$ cat src/rtl/qlf_k6n10f_cfg_pkg.sv
// Purpose: shared types and sizing helpers for the K6N10F cluster config loader.
// Latency: n/a (package only).
// Backpressure: n/a (package only).
//   Contents: loader FSM state enum, LUT mask size helpers, config word count helper.
package qlf_k6n10f_cfg_pkg;

   // Loader sequencing states.
   typedef enum logic [2:0] {
      IDLE   = 3'd0,
      LOAD   = 3'd1,
      SHIFT  = 3'd2,
      CHECK  = 3'd3,
      COMMIT = 3'd4
   } cfg_state_e;

   // Mask bits per LUT for the default 6-input LUT.
   localparam int DEF_K    = 6;
   localparam int LUT_BITS = 2**DEF_K;

   // Mask bits per LUT for an arbitrary LUT input count.
   function automatic int lut_bits(input int k);
      return 1 << k;
   endfunction

   // Stream words needed to fill the whole cluster mask chain.
   // The caller is expected to pick num_luts*2**k divisible by cfg_w.
   function automatic int calc_nwords(input int num_luts, input int k, input int cfg_w);
      return (num_luts * lut_bits(k)) / cfg_w;
   endfunction

endpackage

$ cat src/rtl/cfg_piso.sv
// Purpose: parallel-load, MSB-first shift register with a bit counter for one config word.
// Latency: first bit on dout the cycle after load; last asserted during the final shift cycle.
// Backpressure: none; en shifts one bit per cycle, load has priority over en.
//   Ports: C clock, R sync active-low reset, load/din parallel load, en shift enable,
//          dout current MSB, last high when the bit on dout is the word's final bit.
module cfg_piso #(
   parameter int W = 8
) (
   input  logic         C,
   input  logic         R,
   input  logic         load,
   input  logic [W-1:0] din,
   input  logic         en,
   output logic         dout,
   output logic         last
);

   localparam int BCW = $clog2(W + 1);

   logic [W-1:0]   sr_q;
   logic [BCW-1:0] cnt_q;

   always_ff @(posedge C) begin
      if (!R) begin
         sr_q  <= '0;
         cnt_q <= '0;
      end else if (load) begin
         sr_q  <= din;
         cnt_q <= BCW'(W);
      end else if (en && (cnt_q != '0)) begin
         // Shift left so the next-lower bit becomes the MSB on dout.
         sr_q  <= sr_q << 1;
         cnt_q <= cnt_q - BCW'(1);
      end
   end

   assign dout = sr_q[W-1];
   // One bit remaining means the current dout is the last of the word.
   assign last = (cnt_q == BCW'(1));

endmodule

$ cat src/rtl/clb_cfg_loader.sv
// Purpose: streams LUT mask words into a K6N10F cluster chain and commits on a good XOR checksum.
// Latency: CFG_W+1 cycles per word; commit strobe NWORDS*(CFG_W+1)+2 cycles after first s_valid.
// Backpressure: s_ready high only in LOAD/CHECK and gated low by abort; no ready while shifting.
//   Ports: C/R clock and sync active-low reset; start/abort control; s_valid/s_data/s_ready
//          config stream; chain_en/chain_dout/chain_commit mask chain; busy/done/err status.
module clb_cfg_loader
   import qlf_k6n10f_cfg_pkg::*;
#(
   parameter int NUM_LUTS = 10,
   parameter int K        = 6,
   parameter int CFG_W    = 8
) (
   input  logic             C,
   input  logic             R,
   input  logic             start,
   input  logic             abort,
   input  logic             s_valid,
   input  logic [CFG_W-1:0] s_data,
   output logic             s_ready,
   output logic             chain_en,
   output logic             chain_dout,
   output logic             chain_commit,
   output logic             busy,
   output logic             done,
   output logic             err
);

   localparam int NWORDS = calc_nwords(NUM_LUTS, K, CFG_W);
   localparam int WCW    = $clog2(NWORDS + 1);
   localparam logic [WCW-1:0] NWORDS_C = WCW'(NWORDS);

   cfg_state_e       state_q, state_d;
   logic [WCW-1:0]   wcnt_q, wcnt_d;
   logic [CFG_W-1:0] acc_q, acc_d;
   logic             done_q, done_d;
   logic             err_q, err_d;

   logic             piso_load;
   logic             piso_dout;
   logic             piso_last;

   cfg_piso #(
      .W (CFG_W)
   ) u_piso (
      .C    (C),
      .R    (R),
      .load (piso_load),
      .din  (s_data),
      .en   (chain_en),
      .dout (piso_dout),
      .last (piso_last)
   );

   always_ff @(posedge C) begin
      if (!R) begin
         state_q <= IDLE;
         wcnt_q  <= '0;
         acc_q   <= '0;
         done_q  <= 1'b0;
         err_q   <= 1'b0;
      end else begin
         state_q <= state_d;
         wcnt_q  <= wcnt_d;
         acc_q   <= acc_d;
         done_q  <= done_d;
         err_q   <= err_d;
      end
   end

   always_comb begin
      state_d      = state_q;
      wcnt_d       = wcnt_q;
      acc_d        = acc_q;
      done_d       = done_q;
      err_d        = err_q;
      s_ready      = 1'b0;
      chain_en     = 1'b0;
      chain_commit = 1'b0;
      piso_load    = 1'b0;

      unique case (state_q)
         IDLE: begin
            // Simultaneous start+abort is treated as no request.
            if (start && !abort) begin
               done_d  = 1'b0;
               err_d   = 1'b0;
               acc_d   = '0;
               wcnt_d  = '0;
               state_d = LOAD;
            end
         end

         LOAD: begin
            s_ready = !abort;
            if (abort) begin
               done_d  = 1'b0;
               err_d   = 1'b0;
               state_d = IDLE;
            end else if (s_valid) begin
               piso_load = 1'b1;
               acc_d     = acc_q ^ s_data;
               wcnt_d    = wcnt_q + WCW'(1);
               state_d   = SHIFT;
            end
         end

         SHIFT: begin
            // The abort cycle still shifts; chain_en drops from the next cycle.
            chain_en = 1'b1;
            if (abort) begin
               done_d  = 1'b0;
               err_d   = 1'b0;
               state_d = IDLE;
            end else if (piso_last) begin
               state_d = (wcnt_q == NWORDS_C) ? CHECK : LOAD;
            end
         end

         CHECK: begin
            // Checksum word is compared only, never shifted into the chain.
            s_ready = !abort;
            if (abort) begin
               done_d  = 1'b0;
               err_d   = 1'b0;
               state_d = IDLE;
            end else if (s_valid) begin
               if (s_data == acc_q) begin
                  state_d = COMMIT;
               end else begin
                  err_d   = 1'b1;
                  state_d = IDLE;
               end
            end
         end

         COMMIT: begin
            // Abort is deliberately ignored here so the commit is atomic.
            chain_commit = 1'b1;
            done_d       = 1'b1;
            state_d      = IDLE;
         end

         default: state_d = IDLE;
      endcase
   end

   // Gate with chain_en so stale bits from an aborted word never reach the chain.
   assign chain_dout = chain_en & piso_dout;
   assign busy       = (state_q != IDLE);
   assign done       = done_q;
   assign err        = err_q;

endmodule

$ cat config.mk
export PLATFORM = ihp-sg13g2
export DESIGN_NAME = clb_cfg_loader
export DESIGN_NICKNAME = d
export VERILOG_FILES = /design/src/rtl/qlf_k6n10f_cfg_pkg.sv /design/src/rtl/cfg_piso.sv /design/src/rtl/clb_cfg_loader.sv
export SDC_FILE = /design/constraint.sdc
export NUM_CORES = 1
export LEC_CHECK = 0
export ABC_CLOCK_PERIOD_IN_PS = 1220
export BUFFER_PORTS_ARGS = -buffer_cell sg13g2_buf_2
export CORE_MARGIN = 20
export CORE_UTILIZATION = 45
export CTS_BUF_LIST = sg13g2_buf_4 sg13g2_buf_8
export DETAILED_ROUTE_END_ITERATION = 10
export GPL_TIMING_DRIVEN = 0
export PLACE_DENSITY = 0.67
export SLEW_MARGIN = 40
export SYNTH_ARGS = -nofsm -noshare
export SYNTH_HDL_FRONTEND = slang
export SYNTH_HIERARCHICAL = 1
export SYNTH_SLANG_ARGS = --single-unit
$ cat constraint.sdc
create_clock -name C -period 1.22 [get_ports C]
set_clock_uncertainty 0.05 [all_clocks]
set_input_delay 0.244 -clock C [delete_from_list [all_inputs] [get_ports C]]
set_output_delay 0.244 -clock C [all_outputs]
set_load 0.01 [all_outputs]
==> results of run 1 <==
flip-flops by register name, summed over array words and instances (netlist names):
| register | flops |
|---|---|
| wcnt_q | 7 |
| u_piso/cnt_q | 4 |
| state_q | 3 |
| err | 1 |
| u_piso/sr_q | 8 |
| acc_q | 8 |
| done | 1 |
Yosys cell counts:
cell type / number
nor2_2: 1
nor3_1: 5
or2_2: 1
xnor2_1: 5
nor4_2: 1
or3_2: 1
nor2b_1: 6
and4_2: 1
o21ai_1: 23
and3_1: 1
nand2_2: 1
tiehi: 2
buf_4: 2
buf_8: 3
and2_1: 15
dfrbpq_1: 32
inv_1: 13
nor3_2: 1
nor4_1: 4
or4_1: 1
mux2_1: 1
a22oi_1: 3
nand4_1: 3
a21oi_1: 23
xor2_1: 17
nand2b_1: 6
nand3b_1: 1
buf_2: 2
buf_1: 1
nand2_1: 17
or4_2: 1
nor2_1: 18
nand3_1: 4
or2_1: 1
critical path: stages (launching register included):
cell	delay (ns)
dfrbpq_2	0.20
buf_16	0.08
nor2_2	0.06
and2_2	0.14
and2_1	0.10
buf_2	0.08
layout make-up:
cell class,count,share of cell area [%]
Buffer,6,2.214
Clock buffer,9,3.125
Inverter,13,1.910
Multi-Input combinational cell,162,39.24
Sequential cell,32,37.59
Tie cell,32,5.556
Timing Repair Buffer,41,10.37
cells by family (layout without fill, tap and decap cells):
family | count (synthesis) | after routing | share of synthesized area, %
AO/OA/AOI/OAI | 49 | 49 | 13.27
XOR/XNOR | 22 | 22 | 9.422
buffers and inverters | 21 | 69 | 5.782
flip-flops | 32 | 32 | 46.25
multiplexers | 1 | 1 | 0.5353
other | 2 | 32 | 0.4283
AND/OR/NAND/NOR | 90 | 90 | 24.30
metrics by stage:
| step | TNS, ns | worst slack [ns] |
|---|---|---|
| after global routing | -0.06637 | -0.02703 |
| after global placement | -1.732 | -0.1927 |
| after detailed placement | -7.662 | -0.4843 |
| after floorplan | 0 | 0.04821 |
| after CTS | 0 | 0.007333 |
| final | 0 | 0.03046 |
how the worst max path moves through the flow:
stage	from	end	slack (ns)	depth (start not counted)
finish	state_q[0]$_SDFFE_PN0P_	chain_dout	0.03	5
global route	state_q[0]$_SDFFE_PN0P_	chain_dout	-0.03	5
CTS	state_q[2]$_SDFFE_PN0P_	s_ready	0.007	6
detailed placement	abort	u_piso/sr_q[2]$_SDFFE_PN0P_	-0.48	11
global placement	abort	u_piso/sr_q[3]$_SDFFE_PN0P_	-0.19	8
floorplan	abort	u_piso/sr_q[1]$_SDFFE_PN0P_	0.05	8
routing by layer:
layer	GRT usage [%]	part of all wire (%)	vias to the layer above	wire (um)
Metal1	-	-	883	-
Metal3	8.345	40	33	2326
Metal4	0	2.8	0	166
Metal5	0	0	-	0
Metal2	14.07	58	693	3395
power breakdown:
group	total, mW	switching (mW)	internal, mW
clock network	0.506	0.237	0.269
registers	1.54	0.0324	1.51
logic	0.507	0.258	0.249
timing repair:
action | CTS | global route
setup buffers | 11 | 5
cloned | 0 | 0
gates resized for setup | 25 | 6
pin swaps | 6 | 7
endpoints found under the setup margin | 32 | 24
==> impl_results.md, run 1 <==
* All-layer global routing usage at 5.420%
* RD Place Congestion at 0.4652
* R2R depth at 8
* Peak supply drop at 3404 uV
* Clock latency on the worst-skew pair at 0.22 ns
* # rows at 22
* IO Pins at 20
* Power Density at 610.6 mW/mm^2
* Vias in the first global route at 1679
* Worst slew margin at 83.13%
* Cell Area, Synth at 0.003389 mm^2
* Pre-antenna DRT Iters at 6
* Avg Cell Area, Syn at 15.62 um^2
* # hold bufs at CTS at 0
* Clk sinks at 32
* Final number of max-transition violations at 0
* Reg2reg setup slack at 0.07 ns
* ANT cells at 0
* Crit path launch type: flip-flop
* Antenna Violating Nets Remaining at 0
* Die X at 126.8 um
* Starting Density at 47.17%
* DRC at 0
* Worst Hold Path EP: u_piso/sr_q[0]$_SDFFE_PN0P_
* Top cell type's share of synthesized area at 46.25%
* Final instance area at 0.004180 mm^2
* Largest net degree at the start of global routing at 9
* Chip height at 126.8 um
* Synth top area cells: dfrbpq_1 (46%), xor2_1 (7.3%), a21oi_1 (6.2%)
* CTS tree: built
* DRT Wirelength at 5888 um
* Critical Setup Path Class: flip-flop to primary output
* H-Tree Depth at 3
* R2R Path End: u_piso/sr_q[2]$_SDFFE_PN0P_
* Maximum clock rate at 840.7 MHz
* Tap cells at 0
* Register area at 0.001571 mm^2
* Total global routing overflow at 0
* Clk root buf: buf_4
* Area of the multi-input gates at 0.001640 mm^2
* YS warnings at 4
* Num CTS Buffers at 9
* Hold Path Origin: s_data[0]
* Most frequent cells in the layout: tiehi (32), dfrbpq_1 (30), o21ai_1 (23), a21oi_1 (23), buf_2 (21)
* Die footprint at 0.01607 mm^2
* Routed vias/inst at 5.454
* Port buffer count at 18
* Post-DP HPWL at 4294 um
* Synthesis-to-finish area growth at 23.34%
* Commonest non-fill, non-tap cell in the layout: tiehi
* Max FO, Critical Path at 8
* WL per Instance at 19.96 um
* Share of layout cells above drive strength 1 at 20.68%
* WHS Path Cells at 3
* # fillers at 414
* Antenna violations before repair at 0
* Worst-path clk slew at 0.04 ns
* Hold WS at 0.1815 ns
* Final Non-Filler Cells at 295
* Lkg Pwr at 207.0 nW
* Worst slew pin tran at 0.4231 ns
* Via count at 1609
* Outcome: finished, final reports clean
* Fin crit share at 97.50%
* Post-layout util at 58.18%
* First-pass GRT wire length at 9540 um
* Max-fanout violation count at 0
* Clk buf depth at 2
* # Max-Cap Violations at 0
* Fin crit period at 1.190 ns
* Total Power at 2.552 mW
* HP Class: input pin to flip-flop
* Crit. End Element: primary output
* Arr. time, crit path at 0.90 ns
* Number of hold violations in the final report at 0
* FF+latch count, synth at 32
* CP required at 0.93 ns
* Core area at 0.007185 mm^2
* Post-synthesis instance total at 217
* # setup viols final at 0
* Library cells used by synthesis at 34
* Layout Nets at 310
* Seq/Total Area, Yosys at 46.25%
* Post-synth top area cell: dfrbpq_1
* Crit Reg-Reg Startpoint: state_q[0]$_SDFFE_PN0P_
* Placed Cells incl. Taps at 274
* Placement Cell Area at 0.003836 mm^2
* Unrepaired setup endpoints after global routing: yes
* Iteration-0 DRC Markers at 76
Note: power is estimated with default switching activity, not from simulation.
==> inputs of run 2 (changes only) <==
--- a/config.mk
+++ b/config.mk
@@ -5,14 +5,13 @@
 export SDC_FILE = /design/constraint.sdc
 export NUM_CORES = 1
 export LEC_CHECK = 0
-export ABC_CLOCK_PERIOD_IN_PS = 1220
+export ABC_CLOCK_PERIOD_IN_PS = 1100
 export BUFFER_PORTS_ARGS = -buffer_cell sg13g2_buf_2
 export CORE_MARGIN = 20
 export CORE_UTILIZATION = 45
 export CTS_BUF_LIST = sg13g2_buf_4 sg13g2_buf_8
 export DETAILED_ROUTE_END_ITERATION = 10
 export GPL_TIMING_DRIVEN = 0
-export PLACE_DENSITY = 0.67
 export SLEW_MARGIN = 40
 export SYNTH_ARGS = -nofsm -noshare
 export SYNTH_HDL_FRONTEND = slang
==> constraint.sdc (replaced) <==
create_clock -name C -period 1.1 [get_ports C]
set_clock_uncertainty 0.05 [all_clocks]
set_input_delay 0.22 -clock C [delete_from_list [all_inputs] [get_ports C]]
set_output_delay 0.22 -clock C [all_outputs]
set_load 0.01 [all_outputs]
==> impl_results.md, run 2 (synthesized netlist as in run 1, its figures left out) <==
* Worst-path clk slew at 0.04 ns (about the same)
* Post-DP HPWL at 4336 um (+0.97%)
* Pre-antenna DRT Iters at 4 (-2)
* Int Power at 2.272 mW (+12%)
* Sw frac at 21.08% (+0.42 points)
* Outcome: finished with violations
* Commonest non-fill, non-tap cell in the layout: tiehi
* DRC at 0 (unchanged)
* Most frequent cells in the layout: tiehi (32), dfrbpq_1 (27), buf_2 (25)
* Final instance area at 0.004349 mm^2 (+4.0%)
* Worst slew pin tran at 0.4163 ns (-0.006752 ns)
* CTS tree: built
* Critical Setup Path Class: flip-flop to primary output
* Number of hold violations in the final report at 0 (unchanged)
* Clk sinks at 32 (unchanged)
* Share of layout cells above drive strength 1 at 26.97% (+6.3 points)
* Core area at 0.007185 mm^2 (unchanged)
* Psw at 0.6069 mW (+15%)
* Clk root buf: buf_4
* All-layer global routing usage at 5.407% (-0.013 points)
* Post-layout util at 60.53% (+2.3 points)
* Hold WS at 0.1621 ns (-0.01942 ns)
* RD Place Congestion at 0.4629 (-0.49%)
* Fin crit period at 1.107 ns
* Final Non-Filler Cells at 304 (+3.1%)
* DRT Wirelength at 6011 um (+2.1%)
* Unrepaired setup endpoints after global routing: yes
* Crit. End Element: primary output
* Antenna Violating Nets Remaining at 0 (unchanged)
* Num CTS Buffers at 9 (unchanged)
* Arr. time, crit path at 0.84 ns (-0.06 ns)
* Via count at 1619 (+0.62%)
* Antenna violations before repair at 0 (unchanged)
* HP Class: input pin to flip-flop
* Total global routing overflow at 0 (unchanged)
* Setup ws final at -0.007308 ns (-0.03777 ns)
* Worst slew margin at 83.40% (+0.27 points)
* Power Density at 662.0 mW/mm^2 (+8.4%)
* Final number of max-transition violations at 0 (unchanged)
* WL per Instance at 19.77 um (-0.93%)
* Crit path launch type: flip-flop
* Failing checks: negative setup slack
* Synthesis-to-finish area growth at 28.32%
* H-Tree Depth at 3 (unchanged)
* Largest net degree at the start of global routing at 9 (unchanged)
* Clock share of power at 19.3% (-0.5 points)
* Placed Cells incl. Taps at 274 (unchanged)
* First-pass GRT wire length at 9619 um (+0.83%)
* Biggest regs: acc_q x8, u_piso/sr_q x8, wcnt_q x7
* Chip height at 126.8 um (unchanged)
* Clock latency on the worst-skew pair at 0.22 ns (about the same)
* Peak supply drop at 4457 uV (+31%)
* ANT cells at 0 (unchanged)
* Max FO, Critical Path at 8 (unchanged)
* Placement Cell Area at 0.003843 mm^2 (+0.19%)
* # rows at 22 (unchanged)
* Maximum clock rate at 903.1 MHz
* Max-fanout violation count at 0 (unchanged)
* Tap cells at 0 (unchanged)
* Seq pwr share at 59.6% (-0.7 points)
* Starting Density at 47.17% (unchanged)
* IO Pins at 20 (unchanged)
* Port buffer count at 18 (unchanged)
* Vias in the first global route at 1693 (+0.83%)
* Clk buf depth at 2 (unchanged)
* Die X at 126.8 um (unchanged)
* # setup viols final at 1 (+1)
* Layout Nets at 319 (+2.9%)
* Fin crit share at 100.7%
* Lkg Pwr at 198.1 nW (-4.3%)
* Comb pwr share at 21.1% (+1.2 points)
* CP required at 0.83 ns (-0.10 ns)
* Die footprint at 0.01607 mm^2 (unchanged)
* Iteration-0 DRC Markers at 66 (-13%)
* Routed vias/inst at 5.326 (-2.4%)
* # Max-Cap Violations at 0 (unchanged)
## run 2: per-stage QoR
stage               worst slack (ns)  power [mW]    TNS [ns]
finish                     -0.007308       2.879   -0.007308
floorplan                 -0.0002640       2.055  -0.0002640
detailed placement           -0.5880       2.191      -10.80
global placement             -0.2320       2.169      -2.406
global route                -0.06509       3.011     -0.8179
CTS                         -0.05577       2.867     -0.2483
## run 2: path summary, 6_finish.rpt
check,from,endpoint,slack (ns),depth (start not counted)
min reg2reg,u_piso/sr_q[3]$_SDFFE_PN0P_,u_piso/sr_q[3]$_SDFFE_PN0P_,0.25,2
max,state_q[1]$_SDFFE_PN0P_,chain_dout,-0.007,4
min,s_data[0],u_piso/sr_q[0]$_SDFFE_PN0P_,0.16,3
max reg2reg,state_q[2]$_SDFFE_PN0P_,acc_q[7]$_SDFFE_PN0P_,0.01,8
## run 2: area by class of cell
class                      count  area (um^2)
fill                         394         2836
multi-input combinational    162         1707
sequential                    32         1577
timing repair buffer          49        508.0
tie                           32        232.2
clock buffer                   9        130.6
buffer                         7        101.6
inverter                      13        92.53
## run 2: power by group through the flow
| stage | Combinational [mW] | Sequential (mW) | Clock, mW |
|---|---|---|---|
| 2_1_floorplan | 0.336 | 1.72 | 0 |
| 3_3_place_gp | 0.442 | 1.73 | 0 |
| 3_5_place_dp | 0.472 | 1.72 | 0 |
| 4_1_cts | 0.584 | 1.71 | 0.576 |
| 5_1_grt | 0.662 | 1.72 | 0.629 |
| 6_report | 0.609 | 1.71 | 0.555 |
## run 2: timing repair
action / in CTS / in global routing
resized for setup: 38 / 18
endpoints found under the hold margin: 0 / 0
gates cloned: 0 / 0
pin swaps: 20 / 18
setup endpoints to repair: 36 / 34
setup buffers: 22 / 5
hold buffers: 0 / 0
## run 2: critical path: stages (launching register included)
cell and delay [ns]:
dfrbpq_1 0.20, buf_8 0.10, and2_2 0.13, and2_1 0.10
buf_2 0.09
## run 2: layer usage
metal   part of all wire [%]  vias to the layer above  wire (um)  track usage [%]
Metal1                     -                      898          -                -
Metal2                    60                      699       3593            14.58
Metal3                    39                       22       2327            7.919
Metal4                   1.5                        0         91                0
Metal5                     0                        -          0                0
==> inputs of run 3 (changes only) <==
--- a/config.mk
+++ b/config.mk
@@ -7,11 +7,13 @@
 export LEC_CHECK = 0
 export ABC_CLOCK_PERIOD_IN_PS = 1100
 export BUFFER_PORTS_ARGS = -buffer_cell sg13g2_buf_2
-export CORE_MARGIN = 20
+export CELL_PAD_IN_SITES_DETAIL_PLACEMENT = 0
+export CELL_PAD_IN_SITES_GLOBAL_PLACEMENT = 1
 export CORE_UTILIZATION = 45
 export CTS_BUF_LIST = sg13g2_buf_4 sg13g2_buf_8
 export DETAILED_ROUTE_END_ITERATION = 10
 export GPL_TIMING_DRIVEN = 0
+export PLACE_DENSITY_LB_ADDON = 0.1
 export SLEW_MARGIN = 40
 export SYNTH_ARGS = -nofsm -noshare
 export SYNTH_HDL_FRONTEND = slang
==> impl_results.md, run 3 (synthesized netlist as in run 1, its figures left out) <==
* Metal2 Routed Length at 3651 um (+1.6%)
* Unrepaired setup endpoints after global routing: yes
* Detail Route Metal3 WL at 2542 um (+9.2%)
* RD Place Congestion at 0.4528 (-2.2%)
* Outcome: finished with violations
* Fin crit share at 100.0% (-0.64 points)
* Synthesis-to-finish area growth at 33.51%
* Die X at 121.8 um (-3.9%)
* Pre-antenna DRT Iters at 4 (unchanged)
* ANT cells at 0 (unchanged)
* Arr. time, crit path at 1.15 ns (+0.31 ns)
* # setup viols final at 1 (unchanged)
* All-layer global routing usage at 6.194% (+0.79 points)
* CP required at 1.15 ns (+0.32 ns)
* Via count at 1632 (+0.80%)
* HP Class: input pin to flip-flop
* # Max-Cap Violations at 0 (unchanged)
* Critical Setup Path Class: flip-flop to flip-flop
* Iteration-0 DRC Markers at 65 (-1.5%)
* Crit path cell chain: inv_2, nand3_1, nor3_2, buf_2, buf_8, inv_8, buf_16, o21ai_1, a21oi_1
* Final Non-Filler Cells at 309 (+1.6%)
* Area of the multi-input gates at 0.001729 mm^2 (+1.3%)
* Port buffer count at 18 (unchanged)
* Commonest non-fill, non-tap cell in the layout: tiehi
* DRT Wirelength at 6270 um (+4.3%)
* Register area at 0.001579 mm^2 (+0.12%)
* Core area at 0.007185 mm^2 (unchanged)
* H-Tree Depth at 3 (unchanged)
* # rows at 22 (unchanged)
* Num CTS Buffers at 9 (unchanged)
* Maximum clock rate at 908.9 MHz (+0.64%)
* Final number of max-transition violations at 0 (unchanged)
* # fillers at 397 (+0.76%)
* Crit. End Element: flip-flop
* Placed Cells incl. Taps at 274 (unchanged)
* DRC at 0 (unchanged)
* Lkg Pwr at 188.8 nW (-4.7%)
* Biggest regs: acc_q x8, u_piso/sr_q x8, wcnt_q x7
* Antenna violations before repair at 0 (unchanged)
* Clk sinks at 32 (unchanged)
* Starting Density at 47.17% (unchanged)
* Layout Nets at 324 (+1.6%)
* Clk root buf: buf_4
* CP max-delay cell: dfrbpq_2
* Worst path top cell family by delay: buffers and inverters
* Largest net degree at the start of global routing at 9 (unchanged)
* Power Density at 651.2 mW/mm^2 (-1.6%)
* WL per Instance at 20.29 um (+2.6%)
* Total Power at 2.947 mW (+2.4%)
* Max-fanout violation count at 0 (unchanged)
* Hold WS at 0.1656 ns (+0.003477 ns)
* Worst path bufs/invs at 5 (+3)
* Peak supply drop at 5213 uV (+17%)
* Fin crit period at 1.100 ns (-0.007090 ns)
* Worst slew margin at 82.20% (-1.2 points)
* Routed vias/inst at 5.282 (-0.83%)
* Clk buf depth at 2 (unchanged)
* Setup ws final at -0.0002178 ns (+0.007090 ns)
* Most frequent cells in the layout: tiehi (32), dfrbpq_1 (26), buf_2 (24)
* Die footprint at 0.01483 mm^2 (-7.7%)
* Post-DP HPWL at 4359 um (+0.53%)
* Chip height at 121.8 um (-3.9%)
* Worst-path clk slew at 0.04 ns (about the same)
* Vias in the first global route at 1776 (+4.9%)
* Failing checks: negative setup slack
* Tap cells at 0 (unchanged)
* Total global routing overflow at 0 (unchanged)
* Max incr delay on CP at 0.21 ns (about the same)
* Crit path launch type: flip-flop
* CTS tree: built
* # hold bufs at CTS at 0 (unchanged)
* Max FO, Critical Path at 8 (unchanged)
* First-pass GRT wire length at 10120 um (+5.2%)
* IO Pins at 20 (unchanged)
* Worst slew pin tran at 0.4464 ns (+0.03008 ns)
* Clock latency on the worst-skew pair at 0.22 ns (about the same)
* Post-layout util at 62.98% (+2.4 points)
* Metal4 routed WL at 77 um (-15%)
* Antenna Violating Nets Remaining at 0 (unchanged)
* Share of layout cells above drive strength 1 at 30.10% (+3.1 points)
* Final setup TNS at -0.0002178 ns (+0.007090 ns)
* Number of hold violations in the final report at 0 (unchanged)
-- run 3: final timing paths --
check,slack [ns],cells after the start,start,endpoint
worst max register to register,-0.0002,9,state_q[2]$_SDFFE_PN0P_,u_piso/sr_q[1]$_SDFFE_PN0P_
worst max-delay path,-0.0002,9,state_q[2]$_SDFFE_PN0P_,u_piso/sr_q[1]$_SDFFE_PN0P_
worst min register to register,0.25,2,u_piso/sr_q[3]$_SDFFE_PN0P_,u_piso/sr_q[3]$_SDFFE_PN0P_
worst min-delay path,0.17,3,s_data[0],u_piso/sr_q[0]$_SDFFE_PN0P_
-- run 3: power breakdown --
part | internal (mW) | total, mW | switching, mW
Combinational | 0.349 | 0.670 | 0.321
Sequential | 1.67 | 1.72 | 0.0415
Clock | 0.298 | 0.561 | 0.262
Total | 2.32 | 2.95 | 0.625
-- run 3: timing repair --
action | 4_1_cts | 5_1_grt
setup buffers | 22 | 9
hold endpoints to repair | 0 | 0
endpoints found under the setup margin | 36 | 36
gates resized for setup | 49 | 24
pin swaps | 19 | 24
-- run 3: per-layer routing --
layer / global-route usage (%) / part of all wire [%]
Metal2: 15.95 / 58
Metal3: 9.569 / 41
Metal4: 0 / 1.2
Metal5: 0 / 0
-- run 3: through the flow --
stage,setup slack [ns],cell area (um^2)
floorplan,-0.0002640,3614
global placement,-0.2446,3778
finish,-0.0002178,4525
global route,-0.08760,4525
CTS,-0.05158,4380
detailed placement,-0.5971,3843
-- run 3: cell type report --
class | count | area share (%)
tie cells | 32 | 5.132
repair buffers | 54 | 14.35
flip-flops and latches | 32 | 34.88
multi-input cells | 162 | 38.21
clock buffers | 9 | 2.887
plain buffers | 7 | 2.446
inverters | 13 | 2.085
-- run 3: tightest hold or removal path, stage by stage --
cell and delay [ns]:
buf_2 0.08, nand2_1 0.04, a21oi_1 0.06
